$ cat config.mk
export PLATFORM = ihp-sg13g2
export DESIGN_NAME = spwtcr_rx_char_decoder
export DESIGN_NICKNAME = d
export VERILOG_FILES = /design/src/rtl/spwtcr_pkg.sv /design/src/rtl/spwtcr_rx_credit_counter.sv /design/src/rtl/spwtcr_rx_char_decoder.sv
export SDC_FILE = /design/constraint.sdc
export NUM_CORES = 1
export LEC_CHECK = 0
export ABC_AREA = 1
export BUFFER_PORTS_ARGS = -buffer_cell sg13g2_buf_4
export CORE_ASPECT_RATIO = 0.7
export CORE_MARGIN = 35
export CORE_UTILIZATION = 30
export DETAILED_ROUTE_END_ITERATION = 8
export PLACE_DENSITY = 0.58
export SETUP_SLACK_MARGIN = 0.5
export SLEW_MARGIN = 25
export SYNTH_ARGS = -nofsm -noshare
export SYNTH_HDL_FRONTEND = slang
export SYNTH_SLANG_ARGS = --single-unit
$ cat constraint.sdc
create_clock -name clk -period 1.7 [get_ports clk]
set_input_delay 0.255 -clock clk [delete_from_list [all_inputs] [get_ports clk]]
set_output_delay 0.255 -clock clk [all_outputs]
set_load 0.005 [all_outputs]
$ cat src/rtl/spwtcr_pkg.sv
// Shared constants and types for the SpaceWire receive character decoder.
// Control codes, NULL hunt pattern, FIFO word encodings and FSM states.
package spwtcr_pkg;

    localparam logic [1:0] CTRL_FCT = 2'd0;
    localparam logic [1:0] CTRL_EOP = 2'd1;
    localparam logic [1:0] CTRL_EEP = 2'd2;
    localparam logic [1:0] CTRL_ESC = 2'd3;

    // Last 7 bits of ESC+FCT in arrival order (oldest first);
    // the ESC parity bit is don't-care and is not kept.
    localparam logic [6:0] NULL_PAT = 7'b1110100;

    localparam logic [8:0] WORD_EOP = 9'h100;
    localparam logic [8:0] WORD_EEP = 9'h101;

    typedef enum logic [1:0] {
        ST_HUNT,
        ST_HEADER,
        ST_PAYLOAD
    } rx_state_e;

endpackage

$ cat src/rtl/spwtcr_rx_credit_counter.sv
// Outstanding receive credit: +8 per FCT sent, -1 per accepted N-char.
// An N-char arriving with zero credit is refused and flags credit_error.
module spwtcr_rx_credit_counter #(
    parameter int CREDIT_MAX = 56
) (
    input  logic       clk,
    input  logic       RESET,
    input  logic       rx_enable,
    input  logic       fct_sent,
    input  logic       nchar,
    output logic       accept,
    output logic [5:0] credit_o,
    output logic       credit_error
);

    logic [5:0] credit_q, credit_d;
    logic       err_q;
    logic [6:0] sum;

    // Accept only when credit is available; add 8 per FCT and saturate.
    always_comb begin
        accept   = nchar && (credit_q != 6'd0);
        sum      = {1'b0, credit_q}
                 + (fct_sent ? 7'd8 : 7'd0)
                 - {6'd0, accept};
        credit_d = (sum > 7'(CREDIT_MAX)) ? 6'(CREDIT_MAX) : sum[5:0];
    end

    // Credit register and sticky overrun flag.
    always_ff @(posedge clk) begin
        if (RESET || !rx_enable) begin
            credit_q <= 6'd0;
            err_q    <= 1'b0;
        end else begin
            credit_q <= credit_d;
            if (nchar && !accept)
                err_q <= 1'b1;
        end
    end

    assign credit_o     = credit_q;
    assign credit_error = err_q;

endmodule

$ cat src/rtl/spwtcr_rx_char_decoder.sv
// Receive character decoder: NULL hunt, character assembly, parity check,
// escape decode, FIFO writes and credit tracking.
module spwtcr_rx_char_decoder
    import spwtcr_pkg::*;
#(
    parameter int CREDIT_MAX = 56
) (
    input  logic       clk,
    input  logic       RESET,
    input  logic       rx_enable,
    input  logic       rx_bit,
    input  logic       rx_bit_valid,
    input  logic       fct_sent,
    output logic       we,
    output logic [8:0] data_o,
    output logic       got_null,
    output logic       got_fct,
    output logic       got_timecode,
    output logic [7:0] timecode_o,
    output logic       got_first_null,
    output logic       parity_error,
    output logic       escape_error,
    output logic       credit_error,
    output logic [5:0] credit_o
);

    rx_state_e  state_q;
    logic [6:0] sr_q;
    logic [6:0] dat_q;
    logic [2:0] cnt_q;
    logic       p_q, flag_q, par_q, pacc_q, esc_q;
    logic       we_q, null_q, fct_q, tc_q, first_q, perr_q, eerr_q;
    logic [8:0] data_q;
    logic [7:0] tcv_q;

    logic [6:0] sr_d;
    logic       last_bit, par_ok, nchar, accept;
    logic [1:0] code;
    logic [7:0] byte_d;

    // Decode of the character completing on this bit.
    always_comb begin
        sr_d     = {sr_q[5:0], rx_bit};
        code     = {rx_bit, dat_q[6]};
        byte_d   = {rx_bit, dat_q};
        par_ok   = p_q ^ flag_q ^ par_q;
        last_bit = rx_bit_valid && (state_q == ST_PAYLOAD)
                && (cnt_q == (flag_q ? 3'd1 : 3'd7));
        nchar    = last_bit && par_ok && !esc_q
                && (!flag_q || code == CTRL_EOP || code == CTRL_EEP);
    end

    spwtcr_rx_credit_counter #(
        .CREDIT_MAX(CREDIT_MAX)
    ) u_credit (
        .clk         (clk),
        .RESET       (RESET),
        .rx_enable   (rx_enable),
        .fct_sent    (fct_sent),
        .nchar       (nchar),
        .accept      (accept),
        .credit_o    (credit_o),
        .credit_error(credit_error)
    );

    // Character FSM with registered outputs and one-cycle pulses.
    always_ff @(posedge clk) begin
        if (RESET || !rx_enable) begin
            state_q <= ST_HUNT;
            sr_q    <= 7'd0;
            dat_q   <= 7'd0;
            cnt_q   <= 3'd0;
            p_q     <= 1'b0;
            flag_q  <= 1'b0;
            par_q   <= 1'b0;
            pacc_q  <= 1'b0;
            esc_q   <= 1'b0;
            we_q    <= 1'b0;
            null_q  <= 1'b0;
            fct_q   <= 1'b0;
            tc_q    <= 1'b0;
            first_q <= 1'b0;
            perr_q  <= 1'b0;
            eerr_q  <= 1'b0;
            data_q  <= 9'd0;
            tcv_q   <= 8'd0;
        end else begin
            we_q   <= 1'b0;
            null_q <= 1'b0;
            fct_q  <= 1'b0;
            tc_q   <= 1'b0;
            if (rx_bit_valid) begin
                unique case (state_q)
                    ST_HUNT: begin
                        sr_q <= sr_d;
                        if (sr_d == NULL_PAT) begin
                            first_q <= 1'b1;
                            null_q  <= 1'b1;
                            state_q <= ST_HEADER;
                            cnt_q   <= 3'd0;
                            par_q   <= 1'b0;
                            pacc_q  <= 1'b0;
                            esc_q   <= 1'b0;
                        end
                    end
                    ST_HEADER: begin
                        if (cnt_q == 3'd0) begin
                            p_q   <= rx_bit;
                            cnt_q <= 3'd1;
                        end else begin
                            flag_q  <= rx_bit;
                            cnt_q   <= 3'd0;
                            state_q <= ST_PAYLOAD;
                        end
                    end
                    ST_PAYLOAD: begin
                        dat_q  <= {rx_bit, dat_q[6:1]};
                        cnt_q  <= cnt_q + 3'd1;
                        pacc_q <= pacc_q ^ rx_bit;
                        if (last_bit) begin
                            state_q <= ST_HEADER;
                            cnt_q   <= 3'd0;
                            par_q   <= pacc_q ^ rx_bit;
                            pacc_q  <= 1'b0;
                            esc_q   <= 1'b0;
                            if (!par_ok) begin
                                perr_q <= 1'b1;
                            end else if (flag_q) begin
                                unique case (code)
                                    CTRL_ESC: begin
                                        if (esc_q) eerr_q <= 1'b1;
                                        else       esc_q  <= 1'b1;
                                    end
                                    CTRL_FCT: begin
                                        if (esc_q) null_q <= 1'b1;
                                        else       fct_q  <= 1'b1;
                                    end
                                    CTRL_EOP, CTRL_EEP: begin
                                        if (esc_q) begin
                                            eerr_q <= 1'b1;
                                        end else if (accept) begin
                                            we_q   <= 1'b1;
                                            data_q <= (code == CTRL_EOP)
                                                    ? WORD_EOP : WORD_EEP;
                                        end
                                    end
                                endcase
                            end else if (esc_q) begin
                                tc_q  <= 1'b1;
                                tcv_q <= byte_d;
                            end else if (accept) begin
                                we_q   <= 1'b1;
                                data_q <= {1'b0, byte_d};
                            end
                        end
                    end
                    default: state_q <= ST_HUNT;
                endcase
            end
        end
    end

    assign we             = we_q;
    assign data_o         = data_q;
    assign got_null       = null_q;
    assign got_fct        = fct_q;
    assign got_timecode   = tc_q;
    assign timecode_o     = tcv_q;
    assign got_first_null = first_q;
    assign parity_error   = perr_q;
    assign escape_error   = eerr_q;

endmodule
Word level (Yosys, flattened, before mapping). Cells that the tools add are included.

Logic and storage cells: 130. Register bits after elaboration: 54. Output and inout bits: 31.

Order comparisons: 1. Bitwise logic cells: 10. Muxes and demuxes: 40. Add/sub/neg operators: 3. Reductions and logical operators: 41. Equality and inequality tests: 14.

Operator list (count): 9-bit two-way mux (6); 1-bit two-way mux (20); 3-bit AND reduction (5); 4-bit AND reduction (3); 2-bit != test (second input constant) (5); 3-bit two-way mux (3); 3-bit one-hot mux with 3 select lines (1); 9-bit AND reduction (1); 1-bit one-hot mux with 2 select lines (4); 6-bit by 7-bit adder with 7-bit output (1); 7-bit == test (second input constant) (1); 7-bit by 6-bit greater-than comparator with 1-bit output (second input constant) (1); 1-bit logical AND (7); 1-bit inverter (7); 7-bit AND reduction (1); 7-bit OR reduction (1); 7-bit by 1-bit subtractor with 7-bit output (1); 2-bit == test (second input constant) (3); 2-bit two-way mux (3); 6-bit two-way mux (1); 2-bit one-hot mux with 3 select lines (1); 6-bit AND reduction (1); 6-bit nonzero test (1); 2-bit OR reduction (3); other kinds (16) (28).

Longest topological paths before layout. Gate-level depths: netlist of the first run.

Depth in word-level cells: 11. Mapped depth: 16. Depth with buffers taken out: 15.

Cells and area by module. From an unflattened synthesis of the first run, not the netlist that was laid out.

Cell total of the unflattened synthesis: 328. Area total of the unflattened synthesis: 4953.3 um^2.

Modules (own cells, without submodules): spwtcr_rx_char_decoder (seq. area each 2302.5 um^2, area an instance 4167.7 um^2, cells each 269, instances 1); spwtcr_rx_credit_counter (seq. area each 342.9 um^2, area an instance 785.6 um^2, cells each 59, instances 1).

Worst setup path before layout of the first run. No wires, ideal clock.

Path kind: register to register. Start point: reg state_q[1]. End point: reg u_credit.credit_q[0] (netlist: u_credit.credit_o[0]). Stages on the path, launching flop included: 15. Setup time: 0.125 ns. Required time: 1.575 ns. Slack: 0.293 ns. Arrival time: 1.283 ns. Cell sequence: dfrbpq_1 -> inv_4 -> nor2_2 -> nand3_1 -> nor2_2 -> nand2_2 -> nor3_2 -> nand3_1 -> nand2_1 -> nand2_1 -> nand2_1 -> nand2_1 -> nand3_1 -> nand3_1 -> nor2_1.

Longest elaborated chain between the ends: 10.

RTL lines: from (decl) (line spwtcr_rx_char_decoder.sv:27) `rx_state_e state_q;`; from (signal assigned) (line spwtcr_rx_char_decoder.sv:69) `state_q <= ST_HUNT;`; from (signal assigned) (line spwtcr_rx_char_decoder.sv:99) `state_q <= ST_HEADER;`; from (signal assigned) (line spwtcr_rx_char_decoder.sv:113) `state_q <= ST_PAYLOAD;`; 2-bit == test (*) (line spwtcr_rx_char_decoder.sv:47) `last_bit = rx_bit_valid && (state_q == ST_PAYLOAD)`; 1-bit logical AND (*) (line spwtcr_rx_char_decoder.sv:47); 1-bit logical AND (*) (line spwtcr_rx_char_decoder.sv:48) `&& (cnt_q == (flag_q ? 3'd1 : 3'd7));`; 1-bit logical AND (*) (2 in a row) (line spwtcr_rx_char_decoder.sv:49) `nchar = last_bit && par_ok && !esc_q`; 1-bit logical AND (*) (line spwtcr_rx_char_decoder.sv:50) `&& (!flag_q || code == CTRL_EOP || code == CTRL_EEP);`; 1-bit logical AND (*) (line spwtcr_rx_credit_counter.sv:22) `accept = nchar && (credit_q != 6'd0);`; 7-bit by 1-bit subtractor with 7-bit output (*) (line spwtcr_rx_credit_counter.sv:25) `- {6'd0, accept};`; 7-bit by 6-bit greater-than comparator with 1-bit output (line spwtcr_rx_credit_counter.sv:26) `credit_d = (sum > 7'(CREDIT_MAX)) ? 6'(CREDIT_MAX) : sum[5:0];`; 2-bit OR reduction (no line); to (signal assigned) (line spwtcr_rx_credit_counter.sv:35) `credit_q <= credit_d;`; to (decl) (line spwtcr_rx_credit_counter.sv:16) `logic [5:0] credit_q, credit_d;`.

Mark *: on every way between the ends. The rest lies on a longest branch, timed or not. A chain may end at the register's enable or synchronous reset.

Final worst setup path of the first run.
Start point: reg p_q. End point: reg perr_q (netlist: parity_error).

Longest elaborated chain between the ends: 4.

RTL lines: from (decl) (line spwtcr_rx_char_decoder.sv:31) `logic p_q, flag_q, par_q, pacc_q, esc_q;`; from (signal assigned) (line spwtcr_rx_char_decoder.sv:108) `p_q <= rx_bit;`; 1-bit XOR (2 in a row) (line spwtcr_rx_char_decoder.sv:46) `par_ok = p_q ^ flag_q ^ par_q;`; 1-bit inverter (no line); 4-bit AND reduction (no line); to (signal assigned) (line spwtcr_rx_char_decoder.sv:83) `perr_q <= 1'b0;`; to (signal assigned) (line spwtcr_rx_char_decoder.sv:127) `perr_q <= 1'b1;`; to (decl) (line spwtcr_rx_char_decoder.sv:32) `logic we_q, null_q, fct_q, tc_q, first_q, perr_q, eerr_q;`.

Every way passes these cells.

==> impl_metrics.tcl, run 1 <==
set metrics [dict create \
    outcome "finished clean" \
    max_slew_margin_pct 88.4 \
    cp_max_fo 3 \
    fin_tns_setup_ns 0 \
    yosysTopAreaCell "dfrbpq_1" \
    ant_nets 0 \
    start_util_pct 32.0 \
    synth_area_leaders "dfrbpq_1 (56%), a21oi_1 (8.1%), o21ai_1 (6.0%)" \
    ys_warn_count 1 \
    grt_pass1_wl_microns 14300 \
    finalWirelength_microns 9980 \
    power_frac_comb_pct 3.9 \
    num_tap_cells 0 \
    netSwitchingFraction_pct 14.4 \
    cts.sinks 54 \
    p_leak_nw 543 \
    max_freq_mhz 668 \
    yosysSeqAreaShare_pct 56.3 \
    internal_power_mw 2.16 \
    grt_pass1_vias 2352 \
    vias 2338 \
    synthToLayoutAreaGrowth_pct 37.6 \
    clock-root-buffer "buf_8" \
    gp_congestion 0.491 \
    startpoint_type "flip-flop" \
    insertion_delay_ns 0.18 \
    powerDensity_nw_per_um2 391 \
    wire_per_inst_microns 21.9 \
    die_area_sq_um 38400 \
    metal4_length_microns 160 \
    endpoint_kind "flip-flop" \
    fanout_violations 0 \
    pwr-share-clk_pct 27.3 \
    netSwitchingPower_mw 0.365 \
    portBuffers 36 \
    synth-seq-cells 54 \
    track_usage_pct 3.23 \
    fillers 915 \
    drc 0 \
    pin_count 37 \
    route.metal3.wl_microns 4940 \
    grt_setup_unrepaired "true" \
    clkTransAtPathRegs_ns 0.03 \
    cts_buffers 9 \
    first_pass_iters 4 \
    syn_inst 297 \
    die_w_microns 220 \
    path_class "reg2reg" \
    pwr-share-seq_pct 68.8 \
    yosys-top-cells-count "dfrbpq_1 (54), a21oi_1 (42), inv_1 (36), nor2_1 (36), o21ai_1 (31)" \
    vias_per_cell 5.14 \
    seqCellArea_sq_um 2660 \
    slew_violations 0 \
    drt-metal2-wl_microns 4890 \
    drv_cap 0 \
    drt_iter0_markers 97 \
    synth.most_common_cell "dfrbpq_1" \
    finalHoldViolCount 0 \
    multi_input_area_sq_um 1840 \
    irDropWorstVdd_mv 7.58 \
    grt_max_degree 9 \
    die_h_microns 175 \
    min_period_ns 1.50 \
    setup_viol 0 \
    finalNonFillerCells 455 \
    cts_buffer_depth 2 \
    timing.hold.ws_ns 0.272 \
    tightest_slew_ns 0.292 \
    syn-mean-instance-area_sq_um 15.8 \
    synth_top_area_share_pct 56.3 \
    std_cell_rows 26 \
    core_area_sq_um 14700 \
    antenna_found_initial 0 \
    drive_above_1_share_pct 23.7 \
    critPathArrivalTime_ns 1.55 \
    fin_nets 461 \
    dp_cells 395 \
    h-tree-depth 3 \
    ys.flop_type "dfrbpq_1" \
    cts_tree "done" \
    diodes 0 \
    hold_buffers 0 \
    overflow 0 \
    fin_crit_sh_pct 88.1 \
    yosysUniqueCellTypes 30 \
    clock_skew_ns 0.00489 \
    synth_area_sq_um 4700 \
    place.detailed.hpwl_microns 7410 \
    crit_required_ns 1.75 \
    hold_class "in2reg" \
]
## final timing paths
check,depth (start not counted),slack [ns],from,to
worst min-delay path,3,0.27,rx_bit_valid,got_null
worst max-delay path,18,0.20,p_q,parity_error
worst max register to register,18,0.20,p_q,parity_error
worst min register to register,2,0.29,got_first_null,got_first_null
## critical path, cell delays in order, from the launching register on
cell and delay [ns]:
dfrbpq_2 0.20, inv_2 0.03, nand2_2 0.03, nand3_1 0.13, nand2_2 0.08, buf_1 0.08
buf_1 0.06, buf_1 0.06, buf_1 0.06, buf_1 0.06, buf_1 0.07, buf_2 0.08
buf_2 0.07, buf_1 0.06, buf_1 0.06, buf_1 0.06, buf_1 0.06, nand2b_1 0.07
a21oi_1 0.05
## layer usage
layer   track usage (%)  share of wire (%)  vias up
Metal5                0                  0        -
Metal4                0                1.6        0
Metal3             6.38                 49       35
Metal2             6.50                 49     1015
Metal1                -                  -     1288
## power by group through the flow
stage | registers, mW | logic, mW | clock network [mW]
after global placement | 1.75 | 0.0868 | 0
after floorplan | 1.75 | 0.0588 | 0
after global routing | 1.74 | 0.112 | 0.748
after detailed placement | 1.75 | 0.0875 | 0
after CTS | 1.74 | 0.0916 | 0.716
final | 1.74 | 0.0990 | 0.690
## through the flow
step | util (%) | worst slack, ns | instance area, sq um | power [mW]
final | 44.1 | 0.202 | 6470 | 2.53
after floorplan | - | 0.299 | 5090 | 1.81
after detailed placement | 38.5 | 0.0641 | 5660 | 1.84
after global routing | 44.1 | 0.0782 | 6470 | 2.60
after global placement | 38.5 | 0.175 | 5660 | 1.84
after CTS | 42.3 | 0.309 | 6200 | 2.54
## registers in the layout, indices dropped and copies added (netlist names)
signal                 count
data_o                     9
timecode_o                 8
dat_q                      7
sr_q                       6
u_credit.credit_o          6
cnt_q                      3
state_q                    2
esc_q                      1
escape_error               1
flag_q                     1
got_fct                    1
got_first_null             1
got_null                   1
got_timecode               1
p_q                        1
pacc_q                     1
par_q                      1
parity_error               1
u_credit.credit_error      1
we                         1
## area by class of cell
class,instances,area share (%)
Tie cell,54,6.06
Multi-Input combinational cell,194,28.4
Timing Repair Buffer,103,17.2
Clock inverter,2,0.168
Clock buffer,9,3.28
Inverter,39,3.70
Sequential cell,54,41.2
## repair_timing
item,CTS,global route
pin swaps,17,17
setup buffers,32,17
cloned,0,0
resized for setup,29,28
endpoints found under the setup margin,35,35
## kinds of logic after synthesis
logic type | after synthesis | share of synthesized area, %
and+or+nand+nor | 108 | 19.5
DFF | 54 | 56.3
other | 1 | 0.154
AOI/OAI and AO/OA | 81 | 16.0
xor gates and xnor gates | 5 | 1.54
buffers and inverters | 48 | 6.49
## layout by cell type, fill, tap and decap left out, types with 3 or more instances in the layout
cell and n:
inv_1 30, nand2_2 10, nor2_1 26, nand3_1 8
buf_4 36, buf_2 9, buf_1 54, nor2_2 13
o21ai_1 31, nand2b_1 4, buf_8 12, nor2b_1 9
inv_2 9, nand2_1 16, a22oi_1 7, dfrbpq_2 9
nor3_1 6, dfrbpq_1 45, nand4_1 3, tiehi 54
xnor2_1 4, a21oi_1 42
No activity file was read; power rests on OpenSTA's default activity.
==> run 2, diff against run 1 <==
--- a/config.mk
+++ b/config.mk
@@ -6,12 +6,15 @@
 export NUM_CORES = 1
 export LEC_CHECK = 0
 export ABC_AREA = 1
-export BUFFER_PORTS_ARGS = -buffer_cell sg13g2_buf_4
+export CELL_PAD_IN_SITES_DETAIL_PLACEMENT = 0
+export CELL_PAD_IN_SITES_GLOBAL_PLACEMENT = 1
 export CORE_ASPECT_RATIO = 0.7
 export CORE_MARGIN = 35
 export CORE_UTILIZATION = 30
+export CTS_CLUSTER_DIAMETER = 60
 export DETAILED_ROUTE_END_ITERATION = 8
-export PLACE_DENSITY = 0.58
+export DONT_BUFFER_PORTS = 1
+export PLACE_DENSITY = 0.64
 export SETUP_SLACK_MARGIN = 0.5
 export SLEW_MARGIN = 25
 export SYNTH_ARGS = -nofsm -noshare
==> impl_metrics.tcl, run 2 (synthesis results as in run 1) <==
set metrics [dict create \
    outcome "finished clean" \
    place.detailed.hpwl_microns 7170 \
    cts_buffer_depth 2 \
    finalWirelength_microns 9550 \
    fin_nets 407 \
    powerDensity_nw_per_um2 445 \
    timing.final.ws_setup_ns 0.216 \
    tightest_slew_ns 0.197 \
    die_h_microns 175 \
    crit_slowest_cell "dfrbpq_1" \
    clock-root-buffer "buf_8" \
    track_usage_pct 3.29 \
    portBuffers 0 \
    cts_buffers 9 \
    h-tree-depth 3 \
    pin_count 37 \
    overflow 0 \
    clkTransAtPathRegs_ns 0.03 \
    crit_path_frequent_cell "buf_1" \
    crit_required_ns 1.76 \
    crit_buf_inv 5 \
    p_leak_nw 575 \
    num_tap_cells 0 \
    gp_congestion 0.481 \
    path_class "reg2reg" \
    r2r_slack_ns 0.22 \
    vias 2120 \
    vias_per_cell 5.22 \
    std_cell_rows 26 \
    cp_max_fo 4 \
    clock_skew_ns 0.00545 \
    diodes 0 \
    wire_per_inst_microns 23.5 \
    antenna_found_initial 0 \
    fin_crit_sh_pct 87.3 \
    irDropWorstVdd_mv 2.16 \
    grt_max_degree 9 \
    first_pass_iters 4 \
    cts_tree "done" \
    crit_family "simple AND/OR/NAND/NOR gates" \
    drv_cap 0 \
    ant_nets 0 \
    hold_class "in2reg" \
    critPathMaxStageDelay_ns 0.20 \
    critPathArrivalTime_ns 1.54 \
    fin_tns_setup_ns 0 \
    finalHoldViolCount 0 \
    die_area_sq_um 38400 \
    crit_chain "xnor2_1, nand2_2, nand2_2, nand2_2, nor3_2, nand3_1, buf_1, buf_1, buf_1, buf_1, buf_1, xor2_1, nor2_1" \
    fanout_violations 0 \
    drive_above_1_share_pct 13.5 \
    layout_commonest_cell "tiehi" \
    max_freq_mhz 674 \
    timing.hold.ws_ns 0.180 \
    start_util_pct 32.0 \
    endpoint_kind "flip-flop" \
    grt_pass1_vias 2175 \
    cts.sinks 54 \
    final_cell_mix "tiehi (54), dfrbpq_1 (48), buf_1 (47), a21oi_1 (42), inv_1 (34)" \
    min_period_ns 1.48 \
    largest_register_ffs 9 \
    post-place-ws_ns 0.0491 \
    slew_violations 0 \
    synthToLayoutAreaGrowth_pct 22.9 \
    insertion_delay_ns 0.18 \
    drt_iter0_markers 83 \
    core_area_sq_um 14700 \
    max_slew_margin_pct 92.1 \
    drc 0 \
    die_w_microns 220 \
    setup_viol 0 \
    grt_pass1_wl_microns 14200 \
    startpoint_type "flip-flop" \
    grt_setup_unrepaired "true" \
]
[run 2: stage by stage]
stage                     util (%)  power, mW  instances  area [sq um]
after global routing          39.4       2.64        406          5770
final                         39.4       2.57        406          5770
after global placement        34.9       1.83        357          5120
after detailed placement      34.9       1.83        357          5120
after floorplan                  -       1.81        350          5090
after CTS                     38.0       2.58        390          5580
[run 2: final timing paths]
kind,depth (start not counted),end,from
max,13,u_credit.credit_o[2],par_q
min,2,got_null,rx_bit_valid
max reg2reg,13,u_credit.credit_o[2],par_q
min reg2reg,2,sr_q[2],sr_q[2]
[run 2: cell type report]
| type | instances | area, sq um |
|---|---|---|
| clock buffer | 14 | 249 |
| clock inverter | 2 | 10.9 |
| fill | 948 | 8900 |
| inverter | 39 | 232 |
| multi-input combinational | 194 | 1820 |
| sequential | 54 | 2660 |
| tie | 54 | 392 |
| timing repair buffer | 49 | 412 |
[run 2: layer usage]
| layer | GRT usage [%] | wire, microns |
|---|---|---|
| Metal2 | 7.09 | 4810 |
| Metal3 | 6.13 | 4650 |
| Metal4 | 0 | 82 |
| Metal5 | 0 | 0 |
[run 2: power by group]
group	internal, mW	switching (mW)	total [mW]
Clock	0.426	0.318	0.745
Sequential	1.73	0.00658	1.74
Combinational	0.0278	0.0566	0.0845
[run 2: what timing repair did]
item                                    in CTS  in global routing
hold buffers                                 0                  0
endpoints found under the setup margin      36                 37
setup buffers                               17                 16
pin swaps                                   12                 15
resized for setup                           15                 22
gates cloned                                 0                  0
==> run 3, diff against run 2 <==
--- a/config.mk
+++ b/config.mk
@@ -14,7 +14,7 @@
 export CTS_CLUSTER_DIAMETER = 60
 export DETAILED_ROUTE_END_ITERATION = 8
 export DONT_BUFFER_PORTS = 1
-export PLACE_DENSITY = 0.64
+export PLACE_DENSITY_LB_ADDON = 0.1
 export SETUP_SLACK_MARGIN = 0.5
 export SLEW_MARGIN = 25
 export SYNTH_ARGS = -nofsm -noshare
==> constraint.sdc (replaced) <==
create_clock -name clk -period 1.7 [get_ports clk]
set_input_delay 0.34 -clock clk [delete_from_list [all_inputs] [get_ports clk]]
set_output_delay 0.34 -clock clk [all_outputs]
set_load 0.005 [all_outputs]
==> impl_metrics.tcl, run 3 (synthesis results as in run 1) <==
set metrics [dict create \
    fin_tns_setup_ns 0 \
    first_pass_iters 4 \
    largest_register_ffs 9 \
    powerDensity_nw_per_um2 427 \
    pwr-share-seq_pct 68.8 \
    drc 0 \
    min_period_ns 1.47 \
    busiest_layer "Metal2" \
    pwr-share-clk_pct 27.8 \
    endpoint_kind "flip-flop" \
    hp-start "rx_bit_valid" \
    drv_cap 0 \
    power_mw 2.53 \
    irDropWorstVdd_mv 3.81 \
    num_tap_cells 0 \
    die_h_microns 175 \
    hold_class "in2reg" \
    drive_above_1_share_pct 19.3 \
    power_frac_comb_pct 3.4 \
    fin_crit_sh_pct 86.5 \
    reg2reg_depth 14 \
    setup_viol 0 \
    fanout_violations 0 \
    insertion_delay_ns 0.18 \
    grt_max_degree 9 \
    crit_required_ns 1.76 \
    r2r_slack_ns 0.23 \
    r2r_start "state_q[1]" \
    layout_commonest_cell "tiehi" \
    grt_pass1_vias 2274 \
    cts_buffers 9 \
    crit_slowest_cell "dfrbpq_2" \
    track_usage_pct 3.58 \
    gp_congestion 0.485 \
    start_util_pct 32.0 \
    clkTransAtPathRegs_ns 0.03 \
    vias 2163 \
    portBuffers 0 \
    cts_tree "done" \
    pin_count 37 \
    synthToLayoutAreaGrowth_pct 26.1 \
    core_area_sq_um 14700 \
    finalHoldViolCount 0 \
    die_w_microns 220 \
    cts_buffer_depth 2 \
    grt_setup_unrepaired "true" \
    startpoint "state_q[1]" \
    overflow 0 \
    slew_violations 0 \
    clock_skew_ns 0.00279 \
    hold_buffers 0 \
    ant_nets 0 \
    fin_nets 416 \
    whs_endpoint "got_null" \
    p_leak_nw 562 \
    critPathArrivalTime_ns 1.53 \
    max_slew_margin_pct 91.0 \
    die_area_sq_um 38400 \
    max_freq_mhz 680 \
    path_class "reg2reg" \
    drt_iter0_markers 92 \
    grtUsagemetal3_pct 6.99 \
    metal2_usage_pct 7.31 \
    place.detailed.hpwl_microns 7870 \
    crit_chain "inv_4, nor2_2, nand3_1, nor2_2, buf_1, buf_1, buf_1, buf_2, buf_8, nor2_2, nand2b_1, nor2_2, buf_1, a21oi_1" \
    startpoint_type "flip-flop" \
    metal4_usage_pct 0 \
    vias_per_cell 5.28 \
    outcome "finished clean" \
    cp_max_fo 3 \
    std_cell_rows 26 \
    critPathMaxStageDelay_ns 0.20 \
    h-tree-depth 3 \
    grt_pass1_wl_microns 15300 \
    wire_per_inst_microns 24.7 \
    reg2reg_to "flag_q" \
    antenna_found_initial 0 \
    final_cell_mix "tiehi (54), dfrbpq_1 (46), buf_1 (42), a21oi_1 (36), inv_1 (33)" \
    internal_power_mw 2.15 \
    clock-root-buffer "buf_8" \
    tightest_slew_ns 0.226 \
    min_delay_path_depth 2 \
    diodes 0 \
    netSwitchingPower_mw 0.373 \
    cts.sinks 54 \
    netSwitchingFraction_pct 14.8 \
    finalWirelength_microns 10100 \
]
[run 3: changes by cell type in the layout (fill, tap and decap cells not counted), moves of 2 or more]
cell,delta
a21oi_1,-6
a21oi_2,+6
buf_1,-5
buf_2,+6
buf_4,+3
dfrbpq_1,-2
dfrbpq_2,+2
nor2_1,-4
nor2_2,+4
nor4_1,-2
nor4_2,+2
[run 3: what timing repair did]
item	4_1_cts	5_1_grt
setup buffers	28	12
resized for setup	24	31
pin swaps	12	18
endpoints found under the setup margin	35	41
[run 3: how the worst max path moves through the flow]
stage / end / slack (ns) / depth (start not counted)
after floorplan: u_credit.credit_o[1] / 0.31 / 14
after global placement: u_credit.credit_o[1] / 0.06 / 14
after detailed placement: u_credit.credit_o[2] / 0.03 / 12
after CTS: u_credit.credit_o[1] / 0.21 / 14
after global routing: u_credit.credit_o[0] / 0.03 / 14
final: flag_q / 0.23 / 14
[run 3: worst max-delay path: cells and delay by family, from the launching register on]
family	cells	cell delay (ns)
AND/OR/NAND/NOR	6	0.59
buffers and inverters	7	0.50
flip-flops	1	0.20
AO/OA/AOI/OAI	1	0.06
[run 3: per-stage QoR]
step	std cells	area, sq um	worst slack [ns]	hold WS, ns	utilization [%]
floorplan	350	5120	0.307	0.269	-
global placement	359	5180	0.0581	0.311	35.3
detailed placement	359	5180	0.0312	0.309	35.3
CTS	398	5700	0.208	0.252	38.9
global route	410	5920	0.0347	0.258	40.4
finish	410	5920	0.229	0.265	40.4
[run 3: power by group through the flow]
stage / clock [mW] / combinational [mW] / sequential [mW]
final: 0.702 / 0.0868 / 1.74
after global routing: 0.775 / 0.100 / 1.74
after CTS: 0.733 / 0.0830 / 1.74
after detailed placement: 0 / 0.0778 / 1.75
after global placement: 0 / 0.0785 / 1.75
after floorplan: 0 / 0.0592 / 1.75
[run 3: layer usage]
metal,vias up,wire [microns]
Metal1,1203,-
Metal5,-,0
Metal3,9,5330
Metal4,0,45
Metal2,951,4760
[run 3: final cells by class]
cell class / count / area [sq um]
clock buffer: 9 / 212
multi-input combinational: 194 / 1890
fill: 966 / 8750
sequential: 54 / 2660
tie: 54 / 392
timing repair buffer: 58 / 510
clock inverter: 2 / 10.9
inverter: 39 / 245
